===== src/rtl/rv32i_types.sv =====
// Shared widths and packet types for the rv32i back end: ROB tags,
// physical-register numbers and the common-data-bus packet.
package rv32i_types;

    localparam int ROB_IDX_W = 5;
    localparam int PREG_W    = 6;
    localparam int XLEN      = 32;

    // One buffered functional-unit result; validity is implied by FIFO occupancy.
    typedef struct packed {
        logic [ROB_IDX_W-1:0] rob_idx;
        logic [PREG_W-1:0]    pd;
        logic [XLEN-1:0]      data;
    } fu_result_t;

    typedef struct packed {
        logic                 valid;
        logic [ROB_IDX_W-1:0] rob_idx;
        logic [PREG_W-1:0]    pd;
        logic [XLEN-1:0]      data;
    } cdb_pkt_t;

    // An idle bus carries all-zero fields, not just a low valid bit.
    function automatic cdb_pkt_t to_cdb(input logic valid, input fu_result_t res);
        cdb_pkt_t pkt;
        pkt = '0;
        if (valid) begin
            pkt.valid   = 1'b1;
            pkt.rob_idx = res.rob_idx;
            pkt.pd      = res.pd;
            pkt.data    = res.data;
        end
        return pkt;
    endfunction

endpackage


===== src/rtl/fu_result_fifo.sv =====
// Single-port in-order result buffer of DEPTH entries (power of two) with an
// occupancy count; flush empties it and drops a same-cycle push.
module fu_result_fifo
    import rv32i_types::*;
#(
    parameter int DEPTH = 2
) (
    input  logic                           clk,
    input  logic                           rst_n,
    input  logic                           flush,
    input  logic                           push,
    input  logic                           pop,
    input  fu_result_t                     wdata,
    output fu_result_t                     rdata,
    output logic [$clog2(DEPTH+1)-1:0]     count,
    output logic                           empty
);

    localparam int PTR_W = $clog2(DEPTH);
    localparam int CNT_W = $clog2(DEPTH + 1);

    fu_result_t       mem_q [DEPTH];
    logic [PTR_W-1:0] wr_ptr_q, wr_ptr_d;
    logic [PTR_W-1:0] rd_ptr_q, rd_ptr_d;
    logic [CNT_W-1:0] count_q, count_d;
    logic             full;
    logic             do_push;
    logic             do_pop;

    assign full  = (count_q == CNT_W'(DEPTH));
    assign empty = (count_q == '0);
    assign count = count_q;
    assign rdata = mem_q[rd_ptr_q];

    // NOTE: every signal gets a default at the top of always_comb so no path
    // leaves it unassigned and no latch is inferred.
    always_comb begin
        do_push  = push && !full && !flush;
        do_pop   = pop && !empty && !flush;
        wr_ptr_d = wr_ptr_q;
        rd_ptr_d = rd_ptr_q;
        count_d  = count_q;
        if (flush) begin
            wr_ptr_d = '0;
            rd_ptr_d = '0;
            count_d  = '0;
        end else begin
            // Pointers are log2(DEPTH) wide, so the increment wraps by itself;
            // the separate count removes any full/empty ambiguity.
            if (do_push) wr_ptr_d = wr_ptr_q + PTR_W'(1);
            if (do_pop)  rd_ptr_d = rd_ptr_q + PTR_W'(1);
            count_d = count_q + CNT_W'(do_push) - CNT_W'(do_pop);
        end
    end

    // NOTE: sequential state uses non-blocking assignments so every flop
    // samples the pre-edge values of the others.
    always_ff @(posedge clk or negedge rst_n) begin
        if (!rst_n) begin
            wr_ptr_q <= '0;
            rd_ptr_q <= '0;
            count_q  <= '0;
        end else begin
            wr_ptr_q <= wr_ptr_d;
            rd_ptr_q <= rd_ptr_d;
            count_q  <= count_d;
        end
    end

    // NOTE: storage is deliberately not reset; an empty count makes stale
    // contents unobservable and keeps the array a plain RAM.
    always_ff @(posedge clk) begin
        if (do_push) mem_q[wr_ptr_q] <= wdata;
    end

endmodule


===== src/rtl/fu_cdb_arbiter.sv =====
// Merges NUM_FU functional-unit result ports onto one common data bus with a
// round-robin grant. Define FU_CDB_ARBITER_OUTREG_EN to register the CDB outputs.
module fu_cdb_arbiter
    import rv32i_types::*;
#(
    parameter int NUM_FU = 4,
    parameter int DEPTH  = 2
) (
    input  logic                                 clk,
    input  logic                                 rst_n,
    input  logic                                 flush,
    input  logic [NUM_FU-1:0]                    fu_valid,
    output logic [NUM_FU-1:0]                    fu_ready,
    input  logic [NUM_FU-1:0][ROB_IDX_W-1:0]     fu_rob_idx,
    input  logic [NUM_FU-1:0][PREG_W-1:0]        fu_pd,
    input  logic [NUM_FU-1:0][XLEN-1:0]          fu_data,
    output logic                                 cdb_valid,
    output logic [ROB_IDX_W-1:0]                 cdb_rob_idx,
    output logic [PREG_W-1:0]                    cdb_pd,
    output logic [XLEN-1:0]                      cdb_data
);

    localparam int PTR_W = (NUM_FU > 1) ? $clog2(NUM_FU) : 1;
    localparam int CNT_W = $clog2(DEPTH + 1);

    fu_result_t        fifo_head  [NUM_FU];
    logic [CNT_W-1:0]  fifo_count [NUM_FU];
    logic [NUM_FU-1:0] fifo_empty;
    logic [NUM_FU-1:0] fifo_pop;

    logic [PTR_W-1:0]  rr_ptr_q, rr_ptr_d;
    logic [PTR_W-1:0]  grant_idx;
    logic              grant_valid;
    cdb_pkt_t          grant_pkt;
    cdb_pkt_t          cdb_out;

    for (genvar i = 0; i < NUM_FU; i++) begin : g_fifo
        fu_result_t wdata;
        assign wdata = '{rob_idx: fu_rob_idx[i], pd: fu_pd[i], data: fu_data[i]};

        fu_result_fifo #(.DEPTH(DEPTH)) u_fifo (
            .clk   (clk),
            .rst_n (rst_n),
            .flush (flush),
            .push  (fu_valid[i]),
            .pop   (fifo_pop[i]),
            .wdata (wdata),
            .rdata (fifo_head[i]),
            .count (fifo_count[i]),
            .empty (fifo_empty[i])
        );

        // Occupancy only; a same-cycle pop does not reopen the port.
        assign fu_ready[i] = (fifo_count[i] < CNT_W'(DEPTH));
    end

    // Search starts at the port after the last grant, so the last winner is
    // considered only after every other port.
    always_comb begin
        int               cand;
        logic [PTR_W-1:0] cand_idx;
        grant_valid = 1'b0;
        grant_idx   = rr_ptr_q;
        cand        = 0;
        cand_idx    = '0;
        for (int i = 1; i <= NUM_FU; i++) begin
            cand     = (int'(rr_ptr_q) + i) % NUM_FU;
            cand_idx = PTR_W'(cand);
            if (!grant_valid && !fifo_empty[cand_idx]) begin
                grant_valid = 1'b1;
                grant_idx   = cand_idx;
            end
        end
    end

    always_comb begin
        fifo_pop  = '0;
        rr_ptr_d  = rr_ptr_q;
        grant_pkt = to_cdb(grant_valid && !flush, fifo_head[grant_idx]);
        if (grant_valid && !flush) begin
            fifo_pop[grant_idx] = 1'b1;
            rr_ptr_d            = grant_idx;
        end
    end

    always_ff @(posedge clk or negedge rst_n) begin
        if (!rst_n) rr_ptr_q <= PTR_W'(NUM_FU - 1);
        else        rr_ptr_q <= rr_ptr_d;
    end

`ifdef FU_CDB_ARBITER_OUTREG_EN
    cdb_pkt_t cdb_q, cdb_d;

    // grant_pkt is already zero during flush, which clears the stage.
    assign cdb_d = grant_pkt;

    always_ff @(posedge clk or negedge rst_n) begin
        if (!rst_n) cdb_q <= '0;
        else        cdb_q <= cdb_d;
    end

    // A result staged before a flush is discarded along with the buffers.
    assign cdb_out = flush ? '0 : cdb_q;
`else
    assign cdb_out = grant_pkt;
`endif

    assign cdb_valid   = cdb_out.valid;
    assign cdb_rob_idx = cdb_out.rob_idx;
    assign cdb_pd      = cdb_out.pd;
    assign cdb_data    = cdb_out.data;

endmodule


===== config.mk =====
export PLATFORM = asap7
export DESIGN_NAME = fu_cdb_arbiter
export DESIGN_NICKNAME = d
export VERILOG_FILES = /design/src/rtl/rv32i_types.sv /design/src/rtl/fu_result_fifo.sv /design/src/rtl/fu_cdb_arbiter.sv
export SDC_FILE = /design/constraint.sdc
export NUM_CORES = 1
export LEC_CHECK = 0
export ABC_AREA = 1
export BUFFER_PORTS_ARGS = -buffer_cell BUFx2_ASAP7_75t_R
export CELL_PAD_IN_SITES_DETAIL_PLACEMENT = 1
export CELL_PAD_IN_SITES_GLOBAL_PLACEMENT = 2
export CORE_ASPECT_RATIO = 0.6
export CORE_MARGIN = 2
export CORE_UTILIZATION = 39
export CORNER = BC
export DETAILED_ROUTE_END_ITERATION = 16
export PLACE_DENSITY_LB_ADDON = 0.1
export SYNTH_ARGS = -nofsm -noshare
export SYNTH_HDL_FRONTEND = slang
export SYNTH_HIERARCHICAL = 1
export SYNTH_MINIMUM_KEEP_SIZE = 0
export SYNTH_SLANG_ARGS = --single-unit

===== constraint.sdc =====
# times in ps, capacitances in fF
create_clock -name clk -period 420 [get_ports clk]
set_clock_uncertainty 10 [all_clocks]
set_input_delay 84 -clock clk [delete_from_list [all_inputs] [get_ports clk]]
set_output_delay 84 -clock clk [all_outputs]
set_load 2 [all_outputs]

===== asap7_excerpts/config.mk =====
# Some lines of asap7/config.mk
# The design's config.mk overrides what is set with ?=.
export DONT_USE_CELLS          = *x1p*_ASAP7* *xp*_ASAP7*
export DONT_USE_CELLS          += SDF* ICG*
export IO_PLACER_H             ?= M4
export IO_PLACER_V             ?= M5
export MIN_ROUTING_LAYER       ?= M2
export MIN_CLK_ROUTING_LAYER   ?= M4
export MAX_ROUTING_LAYER       ?= M7

===== asap7_excerpts/tech.lef =====
# Some lines of asap7/lef/asap7_tech_1x_201209.lef
LAYER M2
  TYPE ROUTING ;
  DIRECTION HORIZONTAL ;
  WIDTH 0.018 ;
  PITCH 0.045 0.036 ;
END M2
LAYER M3
  TYPE ROUTING ;
  DIRECTION VERTICAL ;
  PITCH 0.036 ;
  WIDTH 0.018 ;
END M3
LAYER M4
  TYPE ROUTING ;
  DIRECTION HORIZONTAL ;
  PITCH 0.048 ;
  WIDTH 0.024 ;
END M4
LAYER M5
  TYPE ROUTING ;
  DIRECTION VERTICAL ;
  PITCH 0.048 ;
  WIDTH 0.024 ;
END M5
LAYER M6
  TYPE ROUTING ;
  DIRECTION HORIZONTAL ;
  PITCH 0.064 ;
  WIDTH 0.032 ;
END M6
LAYER M7
  TYPE ROUTING ;
  DIRECTION VERTICAL ;
  PITCH 0.064 ;
  WIDTH 0.032 ;
  TYPE ROUTING ;
  DIRECTION VERTICAL ;
END M7
# Some lines of asap7/lef/asap7sc7p5t_28_R_1x_220121a.lef
SITE asap7sc7p5t
  CLASS CORE ;
  SIZE 0.054 BY 0.270 ;
END asap7sc7p5t

===== asap7_excerpts/setRC.tcl =====
# Some lines of asap7/setRC.tcl
# kohm/um and fF/um, for estimates until the routed wires are extracted.
set_layer_rc -layer M2 -resistance 4.62311E-02 -capacitance 1.84542E-01
set_layer_rc -layer M3 -resistance 3.63251E-02 -capacitance 1.53955E-01
set_layer_rc -layer M4 -resistance 2.03083E-02 -capacitance 1.89434E-01
set_layer_rc -layer M5 -resistance 1.93005E-02 -capacitance 1.71593E-01
set_layer_rc -layer M6 -resistance 1.18619E-02 -capacitance 1.76146E-01
set_layer_rc -layer M7 -resistance 1.25311E-02 -capacitance 1.47030E-01
set_wire_rc -signal -resistance 3.23151E-02 -capacitance 1.73323E-01
set_wire_rc -clock -resistance 5.13971E-02 -capacitance 1.44549E-01

===== asap7_excerpts/cells.lib =====
/* Excerpt of the cell library that the flow read, with its values unchanged. Cells: for some kinds
   of gate, the type with the most instances after synthesis (run 1). It also covers part of the
   worst setup path after synthesis (run 1). Delay tables are given for some arcs of that path.
   Units and nominal conditions, the same in each file, are given once. Everything else is left out.
   */
/* asap7/lib/NLDM/asap7sc7p5t_AO_RVT_FF_nldm_211120.lib.gz */
library (asap7sc7p5t_AO_RVT_FF_nldm_211120) {
  delay_model : table_lookup;
  capacitive_load_unit (1,ff);
  leakage_power_unit : "1pW";
  time_unit : "1ps";
  voltage_unit : "1V";
  nom_temperature : 0;
  nom_voltage : 0.77;
  operating_conditions (PVT_0P77V_0C) {
    process : 1;
    temperature : 0;
    voltage : 0.77;
  }
  cell (AO21x1_ASAP7_75t_R) {
    area : 0.08748;
    leakage_power () {
      value : 82.0151;
    }
    pin (Y) {
      direction : output;
      function : "(A1 * A2) + (B)";
      max_capacitance : 46.08;
    }
    pin (A1) {
      direction : input;
      capacitance : 0.620008;
    }
    pin (A2) {
      direction : input;
      capacitance : 0.634173;
    }
    pin (B) {
      direction : input;
      capacitance : 0.634463;
    }
  }
}
/* asap7/lib/NLDM/asap7sc7p5t_INVBUF_RVT_FF_nldm_220122.lib.gz */
library (asap7sc7p5t_INVBUF_RVT_FF_nldm_211120) {
  lu_table_template (delay_template_7x7_x1) {
    variable_1 : input_net_transition;
    variable_2 : total_output_net_capacitance;
  }
  cell (INVx2_ASAP7_75t_R) {
    area : 0.05832;
    pin (Y) {
      direction : output;
      function : "!A";
      max_capacitance : 92.16;
      timing () {
        related_pin : "A";
        timing_sense : negative_unate;
        timing_type : combinational;
        cell_fall (delay_template_7x7_x1) {
          index_1 ("5, 10, 20, 40, 80, 160, 320");
          index_2 ("1.44, 2.88, 5.76, 11.52, 23.04, 46.08, 92.16");
          values ( \
            "4.47426, 6.20442, 9.5891, 16.3103, 29.6125, 56.3383, 109.688", \
            "5.5889, 7.70026, 11.1566, 17.8942, 31.1912, 57.9566, 111.218", \
            "7.02784, 9.84565, 14.151, 21.0103, 34.3626, 60.9401, 114.352", \
            "8.81972, 12.6278, 18.3764, 26.9845, 40.8532, 67.3162, 120.692", \
            "10.8972, 15.9492, 23.5895, 35.3561, 52.8341, 80.2448, 133.61", \
            "13.0908, 19.7824, 30.0078, 45.5245, 69.041, 104.484, 160.105", \
            "14.6247, 23.7224, 37.5652, 58.4144, 90.0868, 136.842, 207.862" \
          );
        }
      }
    }
    pin (A) {
      direction : input;
      capacitance : 1.32045;
    }
  }
}
/* asap7/lib/NLDM/asap7sc7p5t_SIMPLE_RVT_FF_nldm_211120.lib.gz */
library (asap7sc7p5t_SIMPLE_RVT_FF_nldm_250407) {
  lu_table_template (delay_template_7x7) {
    variable_1 : input_net_transition;
    variable_2 : total_output_net_capacitance;
  }
  cell (NAND2x1_ASAP7_75t_R) {
    area : 0.08748;
    cell_leakage_power : 73.0228;
    leakage_power () {
      value : 73.0228;
    }
    pin (Y) {
      direction : output;
      function : "(!A) + (!B)";
      max_capacitance : 46.08;
      timing () {
        related_pin : "B";
        timing_sense : negative_unate;
        timing_type : combinational;
        cell_fall (delay_template_7x7) {
          index_1 ("5, 10, 20, 40, 80, 160, 320");
          index_2 ("0.72, 1.44, 2.88, 5.76, 11.52, 23.04, 46.08");
          values ( \
            "5.07962, 6.60964, 9.56679, 15.401, 26.994, 50.1675, 96.4414", \
            "6.2146, 8.04685, 11.0664, 16.9149, 28.5445, 51.6913, 98.0291", \
            "7.52647, 9.95867, 13.8238, 19.9753, 31.6101, 54.7895, 101.113", \
            "9.01385, 12.2779, 17.3905, 25.3686, 37.7962, 60.9974, 107.375", \
            "10.4924, 14.7092, 21.5665, 32.2384, 48.427, 73.4517, 119.847", \
            "11.2839, 16.9624, 26.0131, 40.2937, 61.8858, 94.5008, 144.766", \
            "10.0819, 17.6799, 29.8127, 48.5209, 77.6413, 121.129, 186.739" \
          );
        }
      }
    }
    pin (A) {
      direction : input;
      capacitance : 1.07898;
    }
    pin (B) {
      direction : input;
      capacitance : 1.08055;
    }
  }
  cell (NOR2x1_ASAP7_75t_R) {
    area : 0.08748;
    cell_leakage_power : 45.8729;
    leakage_power () {
      value : 45.8729;
    }
    pin (Y) {
      direction : output;
      function : "(!A * !B)";
      max_capacitance : 46.08;
    }
    pin (A) {
      direction : input;
      capacitance : 1.08944;
    }
    pin (B) {
      direction : input;
      capacitance : 1.10419;
    }
  }
}
/* asap7/lib/NLDM/asap7sc7p5t_SEQ_RVT_FF_nldm_220123.lib */
library (asap7sc7p5t_SEQ_RVT_FF_nldm_220123) {
  cell (DFFHQNx1_ASAP7_75t_R) {
    area : 0.2916;
    leakage_power () {
      value : 150.698;
    }
    pin (QN) {
      direction : output;
      function : "IQN";
      max_capacitance : 46.08;
    }
    pin (CLK) {
      direction : input;
      capacitance : 0.52201;
    }
    pin (D) {
      direction : input;
      capacitance : 0.62135;
    }
    ff (IQN,IQNN) {
      clocked_on : "CLK";
      next_state : "!D";
    }
  }
}

Use of the excerpt's cells after synthesis (run 1)
{ "synth_cell_usage": {"columns": ["lib_cell", "count", "area_um2"], "rows": [
  ["NAND2x1", 450, 39.366],
  ["NOR2x1", 406, 35.517],
  ["AO21x1", 349, 30.531],
  ["DFFHQNx1", 344, 100.310],
  ["INVx2", 11, 0.642],
  ["types not in the excerpt (22)", 771, 75.845],
  ["total", 2331, 282.210]
]} }

Worst setup path after synthesis (run 1), arc by arc
OpenSTA, ideal clock, no wires.
{ "synth_launch": {"path_kind": "reg2out", "launch_clk_at_ps": 0.0} }
{ "synth_path_arcs": {"columns": ["lib_cell", "pins", "edge_in_out", "input_slew_ps", "load_fF", "arc_delay_ps", "out_arrival_ps"], "rows": [
  ["DFFASRHQNx1", "CLK->QN", "rise->fall", 0.0, 6.95, 58.1, 58.1],
  ["NAND2x1", "B->Y", "fall->rise", 45.9, 2.40, 21.9, 80.0],
  ["INVx2", "A->Y", "rise->fall", 25.9, 4.33, 13.0, 93.0],
  ["NAND2x1", "A->Y", "fall->rise", 16.2, 2.17, 15.5, 108.5],
  ["NAND2x1", "B->Y", "rise->fall", 21.5, 2.06, 11.8, 120.3],
  ["NAND2x1", "B->Y", "fall->rise", 15.5, 3.63, 17.8, 138.1],
  ["NAND2x2", "B->Y", "rise->fall", 28.2, 4.55, 13.6, 151.7],
  ["NAND3x1", "B->Y", "fall->rise", 18.0, 4.68, 24.4, 176.2],
  ["NOR2x2", "B->Y", "rise->fall", 39.3, 6.26, 20.7, 196.9],
  ["BUFx3", "A->Y", "fall->fall", 26.0, 10.95, 27.0, 223.9],
  ["BUFx2", "A->Y", "fall->fall", 21.4, 12.25, 32.3, 256.2],
  ["OAI21x1", "A1->Y", "fall->rise", 33.1, 1.08, 15.3, 271.4],
  ["NAND2x1", "A->Y", "rise->fall", 18.2, 1.08, 8.4, 279.8],
  ["NAND2x1", "B->Y", "fall->rise", 10.0, 1.08, 8.9, 288.6],
  ["NAND2x1", "B->Y", "rise->fall", 16.6, 2.00, 10.7, 299.3]
]} }
{ "synth_capture": {"arrival_ps": 299.3, "t_required_ps": 326.0, "slack_ps": 26.7} }

==> results of run 1 <==
-- metal layers --
| layer | up-vias | part of all wire | global-route usage |
|---|---|---|---|
| M7 | - | 0 | 0 |
| M6 | 0 | 0 | 0 |
| M5 | 0 | 0.036 | 0.0179 |
| M4 | 201 | 0.078 | 0.0284 |
| M3 | 845 | 0.41 | 0.164 |
| M2 | 10900 | 0.47 | 0.251 |
| M1 | 7777 | - | - |
-- cell families (layout without fill, tap and decap cells) --
| logic type | after synthesis | after routing | share of synthesized area |
|---|---|---|---|
| buffers and inverters | 368 | 601 | 0.0868 |
| AO/OA/AOI/OAI | 659 | 659 | 0.228 |
| AND/OR/NAND/NOR | 934 | 935 | 0.303 |
| other | 5 | 18 | 0.000775 |
| XOR/XNOR | 3 | 3 | 0.00170 |
| flip-flops | 362 | 362 | 0.380 |
-- worst max path at each step --
stage / start / endpoint / slack [ps] / cells past startpoint
after floorplan: g_fifo[0].u_fifo/count[0]$_DFF_PN0_ / cdb_data[15] / 27 / 14
after global routing: rr_ptr_q[0]$_DFFE_PN1P_ / cdb_data[19] / -63 / 15
after global placement: rr_ptr_q[0]$_DFFE_PN1P_ / cdb_data[13] / 6 / 13
final: g_fifo[3].u_fifo/count[0]$_DFF_PN0_ / cdb_data[16] / -49 / 16
after detailed placement: rr_ptr_q[0]$_DFFE_PN1P_ / cdb_data[13] / 1 / 13
after CTS: rr_ptr_q[0]$_DFFE_PN1P_ / cdb_data[19] / -47 / 14
-- worst max-delay path: stages (launching register included) --
cell and delay [ps]:
DFFASRHQNx1 46, NAND2x1 21, INVx2 17, AND2x4 21
OAI21x1 15, NAND2x2 13, BUFx6f 16, NAND3x2 13
NOR2x2 19, NOR2x2 16, BUFx6f 19, BUFx12f 16
NAND2x2 8, NAND2x1 11, NAND2x1 13, NAND2x1 14
BUFx3 15
-- cell usage in the layout (no fill, tap or decap), drive strengths merged --
| cell | instances |
|---|---|
| NAND2 | 469 |
| AND3 | 8 |
| DFFASRHQN | 18 |
| AND2 | 11 |
| NOR3 | 4 |
| INV | 215 |
| DFFHQN | 344 |
| TIEHI | 18 |
| AOI211 | 4 |
| XNOR2 | 1 |
| XOR2 | 2 |
| NAND3 | 19 |
| NOR2 | 423 |
| AOI21 | 18 |
| AO21 | 349 |
| OR3 | 1 |
| AOI221 | 1 |
| OA21 | 175 |
| BUF | 386 |
| OAI21 | 112 |
-- power breakdown --
group / leakage (nW) / switching [mW] / internal (mW)
registers: 53.2 / 0.347 / 2.01
logic: 137 / 3.17 / 2.51
clock network: 7.38 / 0.463 / 0.496
total: 197 / 3.98 / 5.02
-- cells in the mapped netlist (16+ instances only) --
cell type	number
DFFASRHQNx1	18
BUFx6f	41
NAND3x1	19
OA21x2	175
AO21x1	349
OAI21x1	112
NAND2x2	19
DFFHQNx1	344
NAND2x1	450
NOR2x2	16
INVx1	195
AOI21x1	18
NOR2x1	406
BUFx2	79
BUFx3	33
-- sequential cells by signal, indices dropped and copies added, names as in the netlist --
name and cells:
g_fifo.u_fifo/count 8, g_fifo.u_fifo/mem_q 344, g_fifo.u_fifo/rd_ptr_q 4, g_fifo.u_fifo/wr_ptr_q 4, rr_ptr_q 2
-- final cells by class --
| cell class | count | area (um2) | share of cell area |
|---|---|---|---|
| clock buffers | 31 | 7.54 | 0.0236 |
| clock inverters | 1 | 0.0729 | 0.000228 |
| inverters | 214 | 9.86 | 0.0309 |
| multi-input cells | 1597 | 154 | 0.482 |
| flip-flops and latches | 362 | 107 | 0.336 |
| well taps | 191 | 5.57 | 0.0175 |
| tie cells | 18 | 0.787 | 0.00247 |
| repair buffers | 355 | 34.5 | 0.108 |
-- repair_timing --
| item | CTS | global route |
|---|---|---|
| hold endpoints to repair | 0 | 0 |
| hold buffers | 0 | 0 |
| gates cloned | 4 | 8 |
| endpoints found under the setup margin | 44 | 44 |
| setup buffers | 31 | 27 |
| resized for setup | 88 | 84 |
| pin swaps | 45 | 69 |
-- per-stage QoR --
step,std cells,TNS [ps],hold WS (ps),utilization
after global routing,2769,-2390,5.89,0.449
after detailed placement,2668,0,35.4,0.418
after CTS,2735,-1775,6.28,0.438
final,2769,-1780,8.66,0.449
after global placement,2668,0,35.3,0.418
after floorplan,2344,0,34.5,-
==> flow_summary.yaml, run 1 <==
routing:
  routed_via_density: 7.13
  route.vias.total: 19700
  dr.first_iter.drc_count: 410
  drcViolationCount: 0
  ant_nets: 0
  wl_m4_um: 622
  m2Wirelength_um: 3740
  routedWlPerCell_um: 2.86
  routed-wl-m3_um: 3280
  wl_um: 7930
  drt_pass1_iterations: 4
floorplanning:
  core_um2: 711
  row_count: 76
  start_util: 0.397
  boundaryPins: 227
  dieWidth_um: 38.7
  die_h_um: 24.8
  die_area_um2: 962
timing:
  drv_slew: 0
  fmax_mhz: 2130
  rsz0062_at_grt: "yes"
  relSlewSlack: 0.471
  finalHoldViolations: 0
  period_needed_ps: 469
  finalSetupViolations: 44
  post-route-period-util: 1.12
  final.setup.worst_slack_ps: -49.4
  tightestPinTransition_ps: 169
layout:
  antenna_cells: 0
  finalNetCount: 2746
  fin_area_um2: 319
  fillers: 4633
  final_layout_size_suffix_gt1_frac: 0.265
  synthToLayoutAreaGrowth_pct: 13.1
synth:
  synth_top_cell_by_area: "DFFHQNx1"
  synthFlopType: "DFFHQNx1"
  synthTopCellsByArea: "DFFHQNx1 36%, NAND2x1 14%, NOR2x1 13%"
  ys_seq_area_frac: 0.380
  synth.distinct_cells: 27
  syn_area_um2: 282
  synth_seq_cells: 362
  syn_inst: 2331
  async_flop_share: 0.0497
  yosys_warnings: 36
  syn_area_per_cell_um2: 0.121
  synthDominantCellAreaShare: 0.355
critical_path:
  cp-end-kind: "output port"
  cp.required_ps: 326
  r2r_slack_ps: 30
  arrival_ps: 375
  crit_fanout: 8
  worstReg2RegEnd: "g_fifo[0].u_fifo/count[1]$_DFF_PN0_"
  reg2reg_depth: 21
  reg2reg_from: "g_fifo[3].u_fifo/count[1]$_DFF_PN0_"
  critPathLaunchType: "register"
  criticalPathCategory: "register to output port"
hold_path:
  min_path_type: "input port to async pin"
clock_tree:
  cts_tree: "done"
  cts_sinks: 362
  cts_root_buf: "BUFx8"
  cts.clk_slew.worst_paths_ps: 15
  clkLatencyLatePin_ps: 69
  htree_levels: 1
  cts.path.max_buffers: 3
  cts_buffers: 19
grt:
  grt_max_degree: 87
  overflow: 0
  grt.total_usage: 0.0939
  grt_pass1_wl_um: 11100
  first_global_vias: 18000
place:
  pre_cts_slack_ps: 1.47
  place_hpwl_um: 5950
  place.port_buffers: 226
  gp_congestion: 0.580
  placed_cell_area_um2: 297
outcome:
  violations: "negative setup slack"
  status: "complete, but fails checks"
pwr:
  p_leak_nw: 197
  power_mw: 9.00
  powerDensity_nw_per_um2: 28200
  ir_drop_uv: 15400
job:
  cap_violations: 0
Note: power is estimated with default switching activity, not from simulation.
==> run 2, diff against run 1 <==
--- a/config.mk
+++ b/config.mk
@@ -10,11 +10,12 @@
 export CELL_PAD_IN_SITES_DETAIL_PLACEMENT = 1
 export CELL_PAD_IN_SITES_GLOBAL_PLACEMENT = 2
 export CORE_ASPECT_RATIO = 0.6
-export CORE_MARGIN = 2
+export CORE_MARGIN = 1
 export CORE_UTILIZATION = 39
 export CORNER = BC
 export DETAILED_ROUTE_END_ITERATION = 16
 export PLACE_DENSITY_LB_ADDON = 0.1
+export SETUP_SLACK_MARGIN = 40.0
 export SYNTH_ARGS = -nofsm -noshare
 export SYNTH_HDL_FRONTEND = slang
 export SYNTH_HIERARCHICAL = 1
==> run 2 against run 1 <==
  * The run still ends with negative setup slack unresolved
  * First-iteration DRC count is 12% lower
  * Combinational power is 6.0% lower
  * Non-clock buffer count is 12 lower
  * Critical endpoint is now cdb_rob_idx[4]
  * Largest cell class unchanged
  * Largest power group unchanged
  * Highest routed layer unchanged
==> flow_summary.yaml, run 2 (synthesis gave the netlist of run 1 again) <==
clock_tree:
  cts.clk_slew.worst_paths_ps: 15
  cts_sinks: 362
  holdBufCountCts: 0
  clkLatencyLatePin_ps: 70
  cts_buffers: 19
  cts.path.max_buffers: 3
  cts_root_buf: "BUFx8"
  cts_tree: "done"
  htree_levels: 1
critical_path:
  cp.required_ps: 326
  cp-end-kind: "output port"
  crit_top_cell: "NAND2x1"
  critPathLaunchType: "register"
  r2r_slack_ps: 33
  crit_path_cell_trace: "NAND2x1, INVx2, AND2x4, NOR2x2, NAND2x1, NAND2x2, INVx2, NOR2x2, NOR2x2, NOR2x2, BUFx12f, NAND2x1, NAND2x1, NAND2x1, NAND2x1, BUFx3"
  cpLargestDelayFamily: "simple AND/OR/NAND/NOR gates"
  slowest_stage: "DFFASRHQNx1"
  crit_fanout: 25
  crit_buf_inv: 4
  criticalPathCategory: "register to output port"
  arrival_ps: 367
  critPathMaxStageDelay_ps: 45
timing:
  finalHoldViolations: 0
  hold_ws_ps: 10.8
  drv_slew: 0
  rsz0062_at_grt: "yes"
  fmax_mhz: 2170
  final.setup.worst_slack_ps: -41.3
  post-route-period-util: 1.10
  relSlewSlack: 0.259
  finalSetupViolations: 43
  period_needed_ps: 461
  tightestPinTransition_ps: 237
layout:
  utilization: 0.444
  largest_reg_flops: 344
  finalNetCount: 2734
  synthToLayoutAreaGrowth_pct: 12.0
  final_layout_size_suffix_gt1_frac: 0.263
  fillers: 4659
  regMostFlops: "g_fifo.u_fifo/mem_q"
  multiInputGateArea_um2: 154
  mostFrequentLayoutCells: "404 x NOR2x1, 402 x NAND2x1, 349 x AO21x1, 344 x DFFHQNx1, 207 x BUFx2"
  seq_area_um2: 107
  antenna_cells: 0
  final_common_cell: "NOR2x1"
  fin_cells: 2758
routing:
  route.vias.total: 19700
  drt_pass1_iterations: 4
  ant_nets: 0
  wl_um: 7780
  routedWlPerCell_um: 2.82
  routed_via_density: 7.13
  drcViolationCount: 0
  dr.first_iter.drc_count: 361
floorplanning:
  dieWidth_um: 36.7
  start_util: 0.397
  core_um2: 711
  boundaryPins: 227
  row_count: 76
  die_h_um: 22.8
  die_area_um2: 839
pwr:
  ir_drop_uv: 18800
  powerDensity_nw_per_um2: 27400
  p_leak_nw: 193
  comb_power_share: 0.616
  p_sw_frac: 0.450
  seq_power_share: 0.271
  p_clk_frac: 0.112
  p_switching_mw: 3.90
  p_int_mw: 4.77
outcome:
  violations: "negative setup slack"
  status: "complete, but fails checks"
place:
  place_hpwl_um: 5920
  gp_congestion: 0.578
  dpl.cell_count: 2664
  place.port_buffers: 226
grt:
  grt_max_degree: 88
  grt_pass1_wl_um: 11200
  grt.total_usage: 0.109
  first_global_vias: 18400
  overflow: 0
hold_path:
  min_path_type: "input port to async pin"
job:
  cap_violations: 0
## run 2: cell types whose count changed in the layout (fill, tap and decap cells not counted), moves of 5 or more
cell,previous run,this run
BUFx6f,37,32
NAND2x1,408,402
BUFx3,102,86
BUFx12f,18,11
BUFx2,193,207
NAND2x2,61,67
## run 2: metrics by stage
stage | worst slack (ps) | power [mW] | area, um2 | TNS, ps
CTS | -36.9 | 8.47 | 312 | -1420
finish | -41.3 | 8.67 | 316 | -1553
floorplan | 36.2 | 6.26 | 285 | 0
global route | -56.6 | 8.97 | 316 | -2245
detailed placement | 13.2 | 7.00 | 298 | 0
global placement | 17.4 | 6.97 | 298 | 0
## run 2: worst reg2reg max path, stage delays in order, from the launching register on
cell and delay (ps):
DFFASRHQNx1 45, NAND2x1 17, INVx2 15, AND2x4 25, OAI21x1 16, NAND2x2 16, NAND2x2 18, NOR2x2 14
NOR2x2 14, NOR2x2 20, BUFx12f 24, BUFx3 20, NAND2x2 13, NOR2x1 15, NAND2x1 16, NOR2x1 17
NAND2x1 16, AOI21x1 15, AND2x2 19, NOR2x1 8
## run 2: timing repair
action / 4_1_cts / 5_1_grt
setup buffers: 34 / 21
gates resized for setup: 65 / 49
gates cloned: 1 / 5
pin swaps: 43 / 35
hold endpoints to repair: 0 / 0
setup endpoints to repair: 51 / 53
## run 2: worst paths after layout
| kind | depth (start not counted) | start | to |
|---|---|---|---|
| hold / removal | 1 | rst_n | g_fifo[2].u_fifo/wr_ptr_q$_DFFE_PN0P_ |
| max in group asynchronous | 1 | rst_n | rr_ptr_q[0]$_DFFE_PN1P_ |
| setup reg to reg | 19 | g_fifo[3].u_fifo/count[1]$_DFF_PN0_ | g_fifo[0].u_fifo/count[1]$_DFF_PN0_ |
| setup / recovery | 16 | g_fifo[3].u_fifo/count[1]$_DFF_PN0_ | cdb_rob_idx[4] |
| min in group clk | 2 | fu_data[114] | g_fifo[3].u_fifo/mem_q[0][18]$_DFFE_PP_ |
| hold reg to reg | 2 | g_fifo[2].u_fifo/mem_q[1][11]$_DFFE_PP_ | g_fifo[2].u_fifo/mem_q[1][11]$_DFFE_PP_ |
## run 2: routing by layer
layer	track usage	wire length, um
M4	0.0357	610
M3	0.194	3290
M5	0.0164	196
M6	0	0
M7	0	0
M2	0.286	3680
## run 2: cell type report
cell class / instances / area share
tie cells: 18 / 0.00249
clock buffers: 26 / 0.0229
repair buffers: 343 / 0.0984
flip-flops and latches: 362 / 0.339
multi-input cells: 1596 / 0.486
repair inverters: 1 / 0.000277
clock inverters: 7 / 0.00189
well taps: 191 / 0.0176
inverters: 214 / 0.0315
## run 2: power groups by stage
stage	Sequential, mW	Clock, mW	Combinational (mW)
2_1_floorplan	2.37	0	3.88
3_3_place_gp	2.40	0	4.58
3_5_place_dp	2.40	0	4.60
4_1_cts	2.36	0.988	5.13
5_1_grt	2.38	1.02	5.57
6_report	2.35	0.974	5.34
==> run 3, diff against run 2 <==
--- a/config.mk
+++ b/config.mk
@@ -14,7 +14,7 @@
 export CORE_UTILIZATION = 39
 export CORNER = BC
 export DETAILED_ROUTE_END_ITERATION = 16
-export PLACE_DENSITY_LB_ADDON = 0.1
+export PLACE_DENSITY = 0.83
 export SETUP_SLACK_MARGIN = 40.0
 export SYNTH_ARGS = -nofsm -noshare
 export SYNTH_HDL_FRONTEND = slang
==> run 3 against run 2 <==
  * The flow still finishes with violations (negative setup slack)
  * Cell count is 1.2% higher
  * Maximum frequency fell by 1.4%
  * Critical path type unchanged
  * Sequential power hardly changed
  * Die area is the same
  * Setup slack worse by 6.6 ps
  * First-iteration DRC count rose by 0.83%
==> flow_summary.yaml, run 3 (synthesis gave the netlist of run 1 again) <==
outcome:
  status: "complete, but fails checks"
  violations: "negative setup slack"
layout:
  final_common_cell: "NAND2x1"
  antenna_cells: 0
  regMostFlops: "g_fifo.u_fifo/mem_q"
  fin_area_um2: 323
  utilization: 0.454
  synthToLayoutAreaGrowth_pct: 14.5
  finalNetCount: 2768
  largest_reg_flops: 344
  final_layout_size_suffix_gt1_frac: 0.273
  mostFrequentLayoutCells: "413 x NAND2x1, 401 x NOR2x1, 349 x AO21x1, 344 x DFFHQNx1, 189 x INVx1"
critical_path:
  reg2reg_depth: 22
  arrival_ps: 374
  crit_path_cell_trace: "BUFx6f, BUFx4f, AND2x2, OAI21x1, NAND2x2, BUFx6f, NAND3x2, NOR2x2, NOR2x2, BUFx6f, BUFx16f, NAND2x2, NAND2x1, NAND2x1, NAND2x1, BUFx3"
  reg2reg_from: "rr_ptr_q[0]$_DFFE_PN1P_"
  crit_fanout: 7
  critPathLaunchType: "register"
  r2r_slack_ps: 7
  critPathMaxStageDelay_ps: 44
  worstReg2RegEnd: "g_fifo[0].u_fifo/count[0]$_DFF_PN0_"
  criticalPathCategory: "register to output port"
  cp-end-kind: "output port"
  crit_path_start: "rr_ptr_q[0]$_DFFE_PN1P_"
  cp.required_ps: 326
  slowest_stage: "DFFASRHQNx1"
floorplanning:
  dieWidth_um: 36.7
  row_count: 76
  start_util: 0.397
  die_h_um: 22.8
  boundaryPins: 227
  die_area_um2: 839
  core_um2: 711
pwr:
  power_mw: 9.47
  p_leak_nw: 201
  comb_power_share: 0.650
  seq_power_share: 0.249
  p_int_mw: 5.37
  ir_drop_uv: 14100
  p_clk_frac: 0.101
  powerDensity_nw_per_um2: 29300
  p_switching_mw: 4.11
  p_sw_frac: 0.433
timing:
  final.setup.worst_slack_ps: -47.9
  period_needed_ps: 468
  finalSetupViolations: 44
  relSlewSlack: 0.0683
  hold_ws_ps: 10.1
  finalSetupTns_ps: -1789
  drv_slew: 0
  finalHoldViolations: 0
  post-route-period-util: 1.11
  rsz0062_at_grt: "yes"
  fmax_mhz: 2140
  tightestPinTransition_ps: 298
grt:
  grt_max_degree: 83
  first_global_vias: 18800
  overflow: 0
  grt.total_usage: 0.107
  grt_pass1_wl_um: 11100
routing:
  route.vias.total: 19900
  m2Wirelength_um: 3540
  drcViolationCount: 0
  dr.first_iter.drc_count: 364
  routed_via_density: 7.15
  wl_m4_um: 636
  wl_um: 7720
  routed-wl-m3_um: 3330
  drt_pass1_iterations: 4
  ant_nets: 0
  routedWlPerCell_um: 2.77
place:
  placed_cell_area_um2: 299
  place.port_buffers: 226
  place_hpwl_um: 5730
  gp_congestion: 0.585
clock_tree:
  holdBufCountCts: 0
  htree_levels: 1
  cts_buffers: 19
  cts_tree: "done"
  cts.clk_slew.worst_paths_ps: 17
  clkLatencyLatePin_ps: 70
  cts.path.max_buffers: 3
  cts_sinks: 362
  cts_root_buf: "BUFx8"
hold_path:
  min_path_type: "input port to async pin"
job:
  cap_violations: 0
run 3: critical path, delay by kind of cell (launching register included):
family	cells	cell delay, ps
AO/OA/AOI/OAI	1	18
buffers and inverters	6	109
AND/OR/NAND/NOR	9	119
flip-flops	1	44
run 3: layout make-up:
type | instances | area [um2]
multi-input combinational | 1596 | 154
fill | 4647 | 388
timing repair buffer | 378 | 38.0
sequential | 362 | 107
tap | 191 | 5.57
clock inverter | 5 | 0.612
tie | 18 | 0.787
clock buffer | 27 | 7.17
inverter | 214 | 9.91
run 3: worst max path at each step:
stage               cells after the start                                   to
floorplan                              19  g_fifo[0].u_fifo/count[1]$_DFF_PN0_
global placement                       15                            cdb_pd[2]
detailed placement                     15                         cdb_data[28]
CTS                                    17                            cdb_pd[2]
global route                           17                            cdb_pd[2]
finish                                 16                            cdb_pd[2]
run 3: through the flow:
| step | std cells | setup WS, ps |
|---|---|---|
| 6_report | 2791 | -47.9 |
| 5_1_grt | 2791 | -59.8 |
| 4_1_cts | 2767 | -43.7 |
| 3_5_place_dp | 2672 | 4.36 |
| 3_3_place_gp | 2672 | 10.6 |
| 2_1_floorplan | 2344 | 36.2 |
run 3: repair_timing:
action | in CTS | in global routing
gates resized for setup | 109 | 55
gates cloned | 9 | 7
setup endpoints to repair | 54 | 53
pin swaps | 63 | 62
setup buffers | 54 | 17
run 3: power groups by stage:
stage / clock (mW) / sequential, mW / combinational [mW]
6_report: 0.958 / 2.36 / 6.16
5_1_grt: 1.00 / 2.38 / 6.37
4_1_cts: 0.966 / 2.36 / 5.67
3_5_place_dp: 0 / 2.41 / 4.67
3_3_place_gp: 0 / 2.40 / 4.63
2_1_floorplan: 0 / 2.37 / 3.88
run 3: routing by layer:
metal,share of wire,track usage,vias to the layer above
M1,-,-,7816
M2,0.46,0.281,11000
M3,0.43,0.193,892
M4,0.082,0.0290,187
M5,0.028,0.0184,0
M6,0,0,0
M7,0,0,-
